$ cat src/rtl/spi_pkg.sv
`default_nettype none
// ============================================================================
// Module   : spi_pkg
// Purpose  : Shared SPI constants and FSM state encoding for master/slave.
// Revision : 1.0 - initial release
// ============================================================================
package spi_pkg;

  localparam int SPI_BITS      = 8;
  localparam int SPI_BIT_W     = $clog2(SPI_BITS);
  localparam bit SPI_LSB_FIRST = 1'b1;
  localparam bit SPI_CPOL      = 1'b0;
  localparam bit SPI_CPHA      = 1'b0;

  localparam logic [2:0] ST_IDLE  = 3'd0;
  localparam logic [2:0] ST_SETUP = 3'd1;
  localparam logic [2:0] ST_HIGH  = 3'd2;
  localparam logic [2:0] ST_LOW   = 3'd3;
  localparam logic [2:0] ST_HOLD  = 3'd4;
  localparam logic [2:0] ST_GAP   = 3'd5;

  typedef enum logic [2:0] {
    S_IDLE  = ST_IDLE,
    S_SETUP = ST_SETUP,
    S_HIGH  = ST_HIGH,
    S_LOW   = ST_LOW,
    S_HOLD  = ST_HOLD,
    S_GAP   = ST_GAP
  } spi_state_e;

endpackage
`default_nettype wire

$ cat src/rtl/spi_phase_timer.sv
`default_nettype none
// ============================================================================
// Module   : spi_phase_timer
// Purpose  : Reloadable down-counter; tc_o marks the last cycle of a phase.
// Revision : 1.0 - initial release
// ============================================================================
module spi_phase_timer #(
  parameter int CLK_DIV = 4,
  parameter int CNT_W   = $clog2(CLK_DIV)
) (
  input  logic clk_i,
  input  logic rst_i,
  input  logic load_i,
  output logic tc_o
);

  localparam logic [CNT_W-1:0] C_RELOAD = CNT_W'(CLK_DIV - 1);

  logic [CNT_W-1:0] r_cnt;

  always_ff @(posedge clk_i or posedge rst_i) begin
    if (rst_i) begin
      r_cnt <= '0;
    end else if (load_i) begin
      r_cnt <= C_RELOAD;
    end else if (r_cnt != '0) begin
      r_cnt <= r_cnt - CNT_W'(1);
    end
  end

  assign tc_o = (r_cnt == '0);

endmodule
`default_nettype wire

$ cat src/rtl/spi_master_driver.sv
`default_nettype none
// ============================================================================
// Module   : spi_master_driver
// Purpose  : Single-byte SPI master, mode 0, LSB first, active-low CS.
// Revision : 1.0 - initial release
// ============================================================================
module spi_master_driver
  import spi_pkg::*;
#(
  parameter int CLK_DIV = 4,
  parameter int CNT_W   = $clog2(CLK_DIV)
) (
  input  logic                clk_i,
  input  logic                rst_i,
  input  logic                start_i,
  input  logic [SPI_BITS-1:0] data_in_bi,
  output logic                ready_o,
  output logic                done_o,
  output logic [SPI_BITS-1:0] data_out_bo,
  input  logic                spi_miso_i,
  output logic                spi_mosi_o,
  output logic                spi_sclk_o,
  output logic                spi_cs_o
);

  generate
    if (CLK_DIV < 2) begin : g_bad_div
      $error("spi_master_driver: CLK_DIV must be 2 or more");
    end
  endgenerate

  spi_state_e             r_state,   w_state;
  logic [SPI_BIT_W-1:0]   r_bit_cnt, w_bit_cnt;
  logic [SPI_BITS-1:0]    r_tx_sr,   w_tx_sr;
  logic [SPI_BITS-1:0]    r_rx_sr,   w_rx_sr;
  logic [SPI_BITS-1:0]    r_dout,    w_dout;
  logic                   r_cs,      w_cs;
  logic                   r_sclk,    w_sclk;
  logic                   r_mosi,    w_mosi;
  logic                   r_ready,   w_ready;
  logic                   r_done,    w_done;
  logic                   w_load;
  logic                   w_tc;

  spi_phase_timer #(
    .CLK_DIV (CLK_DIV),
    .CNT_W   (CNT_W)
  ) u_timer (
    .clk_i  (clk_i),
    .rst_i  (rst_i),
    .load_i (w_load),
    .tc_o   (w_tc)
  );

  always_ff @(posedge clk_i or posedge rst_i) begin
    if (rst_i) begin
      r_state   <= S_IDLE;
      r_bit_cnt <= '0;
      r_tx_sr   <= '0;
      r_rx_sr   <= '0;
      r_dout    <= '0;
      r_cs      <= 1'b1;
      r_sclk    <= SPI_CPOL;
      r_mosi    <= 1'b0;
      r_ready   <= 1'b1;
      r_done    <= 1'b0;
    end else begin
      r_state   <= w_state;
      r_bit_cnt <= w_bit_cnt;
      r_tx_sr   <= w_tx_sr;
      r_rx_sr   <= w_rx_sr;
      r_dout    <= w_dout;
      r_cs      <= w_cs;
      r_sclk    <= w_sclk;
      r_mosi    <= w_mosi;
      r_ready   <= w_ready;
      r_done    <= w_done;
    end
  end

  always_comb begin
    w_state   = r_state;
    w_bit_cnt = r_bit_cnt;
    w_tx_sr   = r_tx_sr;
    w_rx_sr   = r_rx_sr;
    w_dout    = r_dout;
    w_cs      = r_cs;
    w_sclk    = r_sclk;
    w_mosi    = r_mosi;
    w_ready   = r_ready;
    w_done    = 1'b0;
    w_load    = 1'b0;

    case (r_state)
      S_IDLE: begin
        if (start_i) begin
          w_tx_sr   = data_in_bi;
          w_mosi    = data_in_bi[0];
          w_cs      = 1'b0;
          w_ready   = 1'b0;
          w_bit_cnt = '0;
          w_load    = 1'b1;
          w_state   = S_SETUP;
        end
      end
      S_SETUP: begin
        if (w_tc) begin
          w_sclk  = 1'b1;
          w_load  = 1'b1;
          w_state = S_HIGH;
        end
      end
      S_HIGH: begin
        if (w_tc) begin
          w_rx_sr = {spi_miso_i, r_rx_sr[SPI_BITS-1:1]};
          w_sclk  = 1'b0;
          w_load  = 1'b1;
          if (r_bit_cnt == SPI_BIT_W'(SPI_BITS - 1)) begin
            w_state = S_HOLD;
          end else begin
            // Next MOSI bit is launched on the falling edge, ahead of the next rise
            w_tx_sr   = r_tx_sr >> 1;
            w_mosi    = r_tx_sr[1];
            w_bit_cnt = r_bit_cnt + 1'b1;
            w_state   = S_LOW;
          end
        end
      end
      S_LOW: begin
        if (w_tc) begin
          w_sclk  = 1'b1;
          w_load  = 1'b1;
          w_state = S_HIGH;
        end
      end
      S_HOLD: begin
        if (w_tc) begin
          w_cs    = 1'b1;
          w_mosi  = 1'b0;
          w_dout  = r_rx_sr;
          w_done  = 1'b1;
          w_load  = 1'b1;
          w_state = S_GAP;
        end
      end
      S_GAP: begin
        if (w_tc) begin
          w_ready = 1'b1;
          w_state = S_IDLE;
        end
      end
      default: begin
        w_cs    = 1'b1;
        w_sclk  = SPI_CPOL;
        w_mosi  = 1'b0;
        w_ready = 1'b1;
        w_state = S_IDLE;
      end
    endcase
  end

  assign ready_o     = r_ready;
  assign done_o      = r_done;
  assign data_out_bo = r_dout;
  assign spi_mosi_o  = r_mosi;
  assign spi_sclk_o  = r_sclk;
  assign spi_cs_o    = r_cs;

endmodule
`default_nettype wire
$ cat config.mk
export PLATFORM = asap7
export DESIGN_NAME = spi_master_driver
export DESIGN_NICKNAME = d
export VERILOG_FILES = /design/src/rtl/spi_pkg.sv /design/src/rtl/spi_phase_timer.sv /design/src/rtl/spi_master_driver.sv
export SDC_FILE = /design/constraint.sdc
export NUM_CORES = 1
export LEC_CHECK = 0
export ABC_CLOCK_PERIOD_IN_PS = 330
export BUFFER_PORTS_ARGS = -buffer_cell BUFx2_ASAP7_75t_R
export CAP_MARGIN = 20
export CORE_AREA = 1.2 1.2 10.8 11
export CORNER = TC
export DETAILED_ROUTE_END_ITERATION = 7
export DIE_AREA = 0 0 12 12.2
export HOLD_SLACK_MARGIN = 12.0
export MAX_ROUTING_LAYER = M5
export PLACE_DENSITY = 0.51
export SLEW_MARGIN = 20
export SYNTH_ARGS = -nofsm -noshare
export SYNTH_HDL_FRONTEND = slang
export SYNTH_SLANG_ARGS = --single-unit
export TNS_END_PERCENT = 10
$ cat constraint.sdc
# times in ps, capacitances in fF
create_clock -name clk_i -period 330 [get_ports clk_i]
set_input_delay 49.5 -clock clk_i [delete_from_list [all_inputs] [get_ports clk_i]]
set_output_delay 49.5 -clock clk_i [all_outputs]
set_load 1 [all_outputs]
Yosys cells after proc, flatten, opt, wreduce, memory -nomap -nowiden
Index checks and enable logic that the tools add are counted.
{"block": "op_classes", "n_reduce_logical": 18, "add_sub_neg": 2, "mux": 31, "eq_ne": 12, "n_bitwise": 4}
{"operator": "two-way mux 3 bit", "n": 9}
{"operator": "two-way mux 8 bit", "n": 3}
{"operator": "case mux 8 bit (2 select lines)", "n": 1}
{"operator": "case mux 3 bit (5 select lines)", "n": 1}
{"operator": "AND reduction 5 bit", "n": 2}
{"operator": "equality test 3 bit, second input constant", "n": 3}
{"operator": "two-way mux 1 bit", "n": 9}
{"operator": "case mux 1 bit (3 select lines)", "n": 3}
{"operator": "AND reduction 3 bit", "n": 3}
{"operator": "!= test 2 x 1 -> 1 bit, second input constant", "n": 4}
{"operator": "OR reduction 4 bit", "n": 2}
{"operator": "equality test 3 x 2 -> 1 bit, second input constant", "n": 2}
{"operator": "case mux 3 bit (2 select lines)", "n": 1}
{"operator": "nonzero test 2 bit", "n": 3}
{"operator": "OR reduction 3 bit", "n": 2}
{"operator": "two-way mux 2 bit", "n": 2}
{"operator": "!= test 2 bit, second input constant", "n": 2}
{"operator": "inverter 1 bit", "n": 4}
{"operator": "case mux 1 bit (4 select lines)", "n": 1}
{"operator": "AND reduction 2 bit", "n": 2}
{"operator": "AND reduction 4 bit", "n": 1}
{"operator": "adder 3 x 1 -> 3 bit, second input constant", "n": 1}
{"operator": "equality test 3 x 1 -> 1 bit, second input constant", "n": 1}
{"operator": "zero test 3 bit", "n": 1}
{"operator": "4 further kinds", "n": 4}
{"block": "totals", "inputBits": 12, "regBits": 37, "word_cells": 78, "output_inout_bits": 13}

Logic depth before layout (Yosys ltp)
Gate-level depths: netlist of the first run.
{"block": "depth", "depth_word": 4, "mapped_depth": 6, "mapped_depth_nobuf": 5}

By module
Synthesis of the first run repeated with hierarchy kept, for this count alone.
{"block": "hier_totals", "hier_cells": 182, "hier_area_um2": 26.667}
{"mod": "spi_master_driver", "cells_each": 173, "instances": 1, "area_per_inst_um2": 25.428, "seq_area_each_um2": 12.889}
{"mod": "spi_phase_timer", "cells_each": 9, "instances": 1, "area_per_inst_um2": 1.239, "seq_area_each_um2": 0.758}

Worst setup path before layout of the first run
OpenSTA, ideal clock, no wires.
{"block": "synth_path", "path_kind": "register to register", "start": "reg r_state[0]", "end": "reg r_bit_cnt[0]", "arrival_time_ps": 243.1, "required_time_ps": 321.6, "setup_time_ps": 8.4, "path_buffers": 1, "stages_incl_launch_ff": 7, "period_less_slack_ps": 251.4, "setup_slack_ps": 78.6, "path_cell_list": "DFFASRHQNx1 NAND2x2 AO21x1 BUFx6f AOI21x1 NOR2x1 AO21x2"}
{"block": "synth_between", "elab_chain_len": 3, "word_cells_on_any_way": 8, "cone_classes": "eq/ne: 4; mux: 1; reduce/logical: 3"}
{"element": "start, declared", "line_no": "spi_master_driver.sv:32", "rtl": "spi_state_e r_state, w_state;"}
{"element": "start signal, assigned", "line_no": "spi_master_driver.sv:68", "rtl": "r_state <= w_state;"}
{"element": "equality test 3 x 2 -> 1 bit / zero test 3 bit (equally long branches)", "line_no": "spi_master_driver.sv:94", "rtl": "case (r_state)"}
{"element": "!= test 2 bit (no source line), or another cell as far along"}
{"element": "AND reduction 4 bit (no source line)"}
{"element": "end signal, assigned", "line_no": "spi_master_driver.sv:69", "rtl": "r_bit_cnt <= w_bit_cnt;"}
{"element": "end, declared", "line_no": "spi_master_driver.sv:33", "rtl": "logic [SPI_BIT_W-1:0] r_bit_cnt, w_bit_cnt;"}
Parallel ways exist; a longest one is shown, timed or not.
A chain may end at the register's enable or synchronous reset.

Final worst setup path of the first run
Same ends and word-level chain as after synthesis.

==> results of run 1 <==
[flip-flops by register name (all words and copies together) (netlist names), 2 cells and up]
register       cells
u_timer.r_cnt      2
r_rx_sr            8
r_bit_cnt          3
r_state            3
data_out_bo        8
r_tx_sr            7
[power by group]
group	total, mW	switching [mW]	internal, mW
sequential	0.214	0.0444	0.170
clock	0.0884	0.0457	0.0427
combinational	0.222	0.119	0.103
total	0.524	0.209	0.316
[logic make-up after synthesis]
family          Yosys count  share of synthesized area, %
other cells               1                        0.1636
buf+inv                  38                         8.070
xor+xnor                  1                        0.5998
simple gates             44                         15.49
flops                    36                         51.04
compound gates           56                         24.65
[through the flow]
stage / worst slack (ps) / std cells / instance area [um^2] / util, %
2_1_floorplan: 78.58 / 211 / 28.27 / -
3_3_place_gp: 54.96 / 304 / 31.92 / 35.33
3_5_place_dp: 55.09 / 304 / 31.92 / 35.33
4_1_cts: 54.11 / 314 / 32.94 / 36.46
5_1_grt: 43.75 / 314 / 32.94 / 36.46
6_report: 57.15 / 314 / 32.94 / 36.46
[synthesized netlist by cell type (2+ instances only)]
cell type	count
OR2x2	2
OR3x1	4
NOR2x1	5
AO32x1	2
OA21x2	12
DFFASRHQNx1	36
AND2x2	2
INVx1	28
BUFx6f	2
OAI21x1	3
BUFx2	5
AND3x1	11
BUFx3	2
AO21x1	8
NAND2x2	2
OA211x2	3
OAI22x1	7
AOI21x1	9
AO22x1	3
NAND2x1	13
OA22x2	6
[worst min-delay path: stages]
cell     delay (ps)
BUFx2            15
INVx1             6
OA22x2           17
OAI22x1           8
[path summary, 6_finish.rpt]
kind                          startpoint  cells after the start             end  slack, ps
max in group asynchronous          rst_i                      3  data_out_bo[1]        205
min in group asynchronous          rst_i                      2      r_tx_sr[1]         33
max                           r_state[0]                      5    r_bit_cnt[0]         57
max reg2reg                   r_state[0]                      5    r_bit_cnt[0]         57
min reg2reg                   r_tx_sr[3]                      1      r_tx_sr[3]         55
min                        data_in_bi[5]                      4      r_tx_sr[5]         22
[metal layers]
layer | up-vias | global-route usage, % | wire, um
M2 | 965 | 8.974 | 192
M1 | 689 | - | -
M7 | - | - | 0
M5 | 0 | 1.673 | 18
M3 | 46 | 7.810 | 221
M4 | 17 | 1.251 | 19
M6 | 0 | - | 0
[cell type report]
cell class | instances | share of cell area (%)
inverter | 28 | 3.718
timing repair buffer | 35 | 8.145
clock inverter | 1 | 0.3099
tie | 36 | 4.781
multi-input combinational | 101 | 33.07
clock buffer | 7 | 2.346
sequential | 36 | 41.43
tap | 70 | 6.197
==> run metrics, run 1 <==
peak supply drop 0.003024 V; Synth Cell Area 26.74 um^2; transition time at the pin with the least slew margin 178.6 ps; worst hold path class input port to flip-flop; Die Y between 10 and 15 um; critical setup path kind flip-flop to flip-flop; setup TNS 0 ps; Vias 1,717; Cell variety after synth 32; Reg area 13.65 um^2; final setup fails 0; clock buffer depth 2; clock sink count 36; Syn Area/Cell 0.1519 um^2; CTS tree done; Residual DRC 0; Tcrit/Tclk final around 83%; die area 146.4 um^2; vias in the first global route roughly 1,600; CTS Buf Count 5; detail-routed via count per cell 5.468; First DRT Iteration DRCs 77; post-synthesis sequential area ratio 51.04%; Initial Utilization 29.60%; share of layout cells above drive strength 1 just over 30%; CTS Hold Buffers Added 2; slowest CP cell DFFASRHQNx1; antenna cells 0; DR WL/cell roughly 1.4 um; Total GRT Usage 5.243%; row count 35; fin crit period 272.9 ps; gp weighted congestion 0.5583; top cells by area, synth DFFASRHQNx1 (51%), INVx1 (4.6%), OA21x2 (4.6%), NAND2x1 (4.3%), AOI21x1 (3.9%); Total Power 0.5243 mW; RSZ-0062 raised after global routing false; Cells after Synth 176; Worst-Skew Late Latency 53 ps; Fmax achieved 3665 MHz; Setup crit end kind flip-flop; CP Launch Type flip-flop; CTS resizes 0; Post-synth ARST share 100.0%; Die W between 10 and 15 um; detailed placement HPWL 337.8 um; CTS clk-pin slew, worst paths around 36 ps; Routed WL about 450 um; commonest cells after routing, fill and taps aside DFFASRHQNx1 (36), TIEHIx1 (36), BUFx2 (31), INVx1 (28), NAND2x1 (13); count of input and output buffers 24; CP delay by family, top compound AO/OA/AOI/OAI gates; CP max stage delay 90 ps; Pwr Density 15,920 nW/um^2; nets@finish 255; Post-CTS Setup Inserts 0; Synth top area share 51.04%; global-route wire length before repair 779 um; WP data arrival about 330 ps; largest fanout on the critical path 8; Multi-input gate area 10.89 um^2; core box area around 90 um^2; outcome finished clean; endpoints failing hold 0; crit path buf inv count 0; max-slew violation count 0; Yosys warnings 1; fill cell count 475; Ports 25; ys flop type DFFASRHQNx1; worst-case headroom to the max-slew limit roughly 44%; root buf cell BUFx2; largest net degree at the start of global routing 21; hold slack 21.71 ps; critical path required time 385 ps; area grow syn2layout 23.17%; H-tree depth 2; Routed Antenna Nets 0; GR Overflow Total 0; flops & latches, synth 36; Synth area leader DFFASRHQNx1; skew final 4.630 ps; first drt pass iteration count 4; crit-path cells NAND2x2 -> AO21x1 -> AOI21x1 -> NOR2x1 -> AO21x2; maxcap violations 0; Static Leakage 22.16 nW
Power figures use the tool's default switching activity.
==> run 2: changes to the inputs <==
ABC_CLOCK_PERIOD_IN_PS = 267   (was 330)
clock period = 267 ps   (was 330 ps; I/O delays follow)
==> run 2 against run 1 <==
Count of clock-buffer cells in the layout down 1. Setup slack worse by 46 ps. Final cell count up 3.8%. Clock power rose by 6.9%. Sequential share of layout area shrank 1.2 points. Cell area rose by 3.0%. First-iteration DRC count is 47% lower. Largest power group unchanged.
==> run metrics, run 2 (synthesized netlist as in run 1, its figures left out) <==
Die W 12 um (unchanged); M4 routed WL 25 um (+32%); R2R cell count 5 (unchanged); Initial Utilization 29.60% (unchanged); antenna cells 0 (unchanged); clock sink count 36 (unchanged); setup TNS 0 ps (unchanged); critical path required time 304 ps (-81 ps); hold path cells 4 (unchanged); Residual DRC 0 (unchanged); Static Leakage 23.49 nW (+6.0%); peak supply drop 0.003662 V (+21%); final setup fails 0 (unchanged); CTS tree done; gp weighted congestion 0.5628 (+0.81%); commonest cells after routing, fill and taps aside BUFx2 (37), DFFASRHQNx1 (36), TIEHIx1 (36), INVx1 (28), NAND2x1 (13); WP data arrival 293 ps (-35 ps); GR Overflow Total 0 (unchanged); root buf cell BUFx2; crit path buf inv count 1 (+1); Ports 25 (unchanged); most common cell after layout, fill and taps aside BUFx2; transition time at the pin with the least slew margin 70.09 ps (-108.5 ps); worst hold path class input port to flip-flop; core box area 90.32 um^2 (unchanged); Tcrit/Tclk final 95.77% (+13 points); M3 WL 213 um (-3.6%); Pwr Density 19,420 nW/um^2 (+22%); maxcap violations 0 (unchanged); Vias 1,765 (+2.8%); largest fanout on the critical path 12 (+4); skew final 6.072 ps (+1.441 ps); CP Launch Type flip-flop; fin cells 326 (+3.8%); vias in the first global route 1,642 (+0.98%); nets@finish 267 (+4.7%); fill cell count 487 (+2.5%); worst-case headroom to the max-slew limit 78.10% (+34 points); CTS clk-pin slew, worst paths 36 ps (about the same); Total GRT Usage 5.175% (-0.068 points); Worst-Skew Late Latency 54 ps (about the same); Fmax achieved 3911 MHz (+6.7%); global-route wire length before repair 772 um (-0.90%); first drt pass iteration count 3 (-1); max-slew violation count 0 (unchanged); critical setup path kind flip-flop to flip-flop; Routed WL 456 um (+0.88%); Cell Area, Placed 32.62 um^2 (+2.2%); critical path depth 5 (unchanged); detailed placement HPWL 342.3 um (+1.3%); max layer used M5; fin crit period 255.7 ps (-17.14 ps); Routed Antenna Nets 0 (unchanged); share of layout cells above drive strength 1 33.59% (+3.3 points); detail-routed via count per cell 5.414 (-0.99%); Post-CTS Setup Inserts 0 (unchanged); clock buffer depth 2 (unchanged); count of input and output buffers 24 (unchanged); Setup crit end kind flip-flop; die area 146.4 um^2 (unchanged); endpoints failing hold 0 (unchanged); H-tree depth 2 (unchanged); Post-Place Cells 310 (+2.0%); First DRT Iteration DRCs 41 (-47%); DR WL/cell 1.399 um (-2.8%); largest net degree at the start of global routing 19 (-9.5%); slowest CP cell DFFASRHQNx1; area grow syn2layout 26.88%; outcome finished clean; CP max stage delay 84 ps (-6 ps); Die Y 12.20 um (unchanged); CTS Buf Count 5 (unchanged); row count 35 (unchanged); RSZ-0062 raised after global routing false; crit-path cells AND2x4 -> BUFx3 -> NAND2x1 -> OA211x2 -> OA21x2; CP delay by family, top flip-flops; wl on M2 198 um (+3.1%); Design Area, Final 33.93 um^2 (+3.0%)
## run 2: cell type report
cell class | instances | area (um^2) | area share, %
Clock inverter | 2 | 0.1604 | 0.4727
Timing Repair Buffer | 47 | 3.820 | 11.26
Tap cell | 70 | 2.041 | 6.016
Inverter | 28 | 1.225 | 3.610
Sequential cell | 36 | 13.65 | 40.22
Tie cell | 36 | 1.575 | 4.641
Clock buffer | 6 | 0.5686 | 1.676
Multi-Input combinational cell | 101 | 10.89 | 32.10
## run 2: tightest hold or removal path, stage by stage
cell     delay (ps)
BUFx2            15
INVx1             7
OA22x2           17
OAI22x1           7
## run 2: worst paths after layout
path	slack (ps)	start	to
worst max register to register	11	u_timer.r_cnt[0]	r_state[0]
min in group asynchronous	20	rst_i	r_tx_sr[3]
worst min register to register	55	r_tx_sr[4]	r_tx_sr[4]
max in group asynchronous	206	rst_i	ready_o
worst max-delay path	11	u_timer.r_cnt[0]	r_state[0]
worst min-delay path	15	data_in_bi[1]	r_tx_sr[1]
## run 2: power breakdown
group / leakage [nW] / switching [mW] / total, mW / internal [mW]
Combinational: 16.7 / 0.159 / 0.306 / 0.147
Clock: 0.827 / 0.0564 / 0.0945 / 0.0381
Sequential: 5.96 / 0.0488 / 0.259 / 0.210
Total: 23.5 / 0.264 / 0.659 / 0.395
## run 2: timing repair
item                      CTS  global route
hold buffers                5             3
gates resized for setup     0             0
hold endpoints to repair   40             3
## run 2: stage by stage
stage               util, %  total power [mW]  setup slack (ps)  hold WS (ps)
floorplan                 -            0.5123             15.58         46.66
global placement      36.11            0.5698             19.56         56.79
detailed placement    36.11            0.5706             17.49         56.89
CTS                   37.32            0.6646             10.94         12.15
global route          37.56            0.6887             3.040         12.68
finish                37.56            0.6589             11.29         14.59
## run 2: per-layer routing
layer | vias up | GRT usage (%)
M7 | - | -
M6 | 0 | -
M5 | 0 | 1.728
M4 | 16 | 1.171
M3 | 49 | 7.458
M2 | 987 | 9.137
M1 | 713 | -
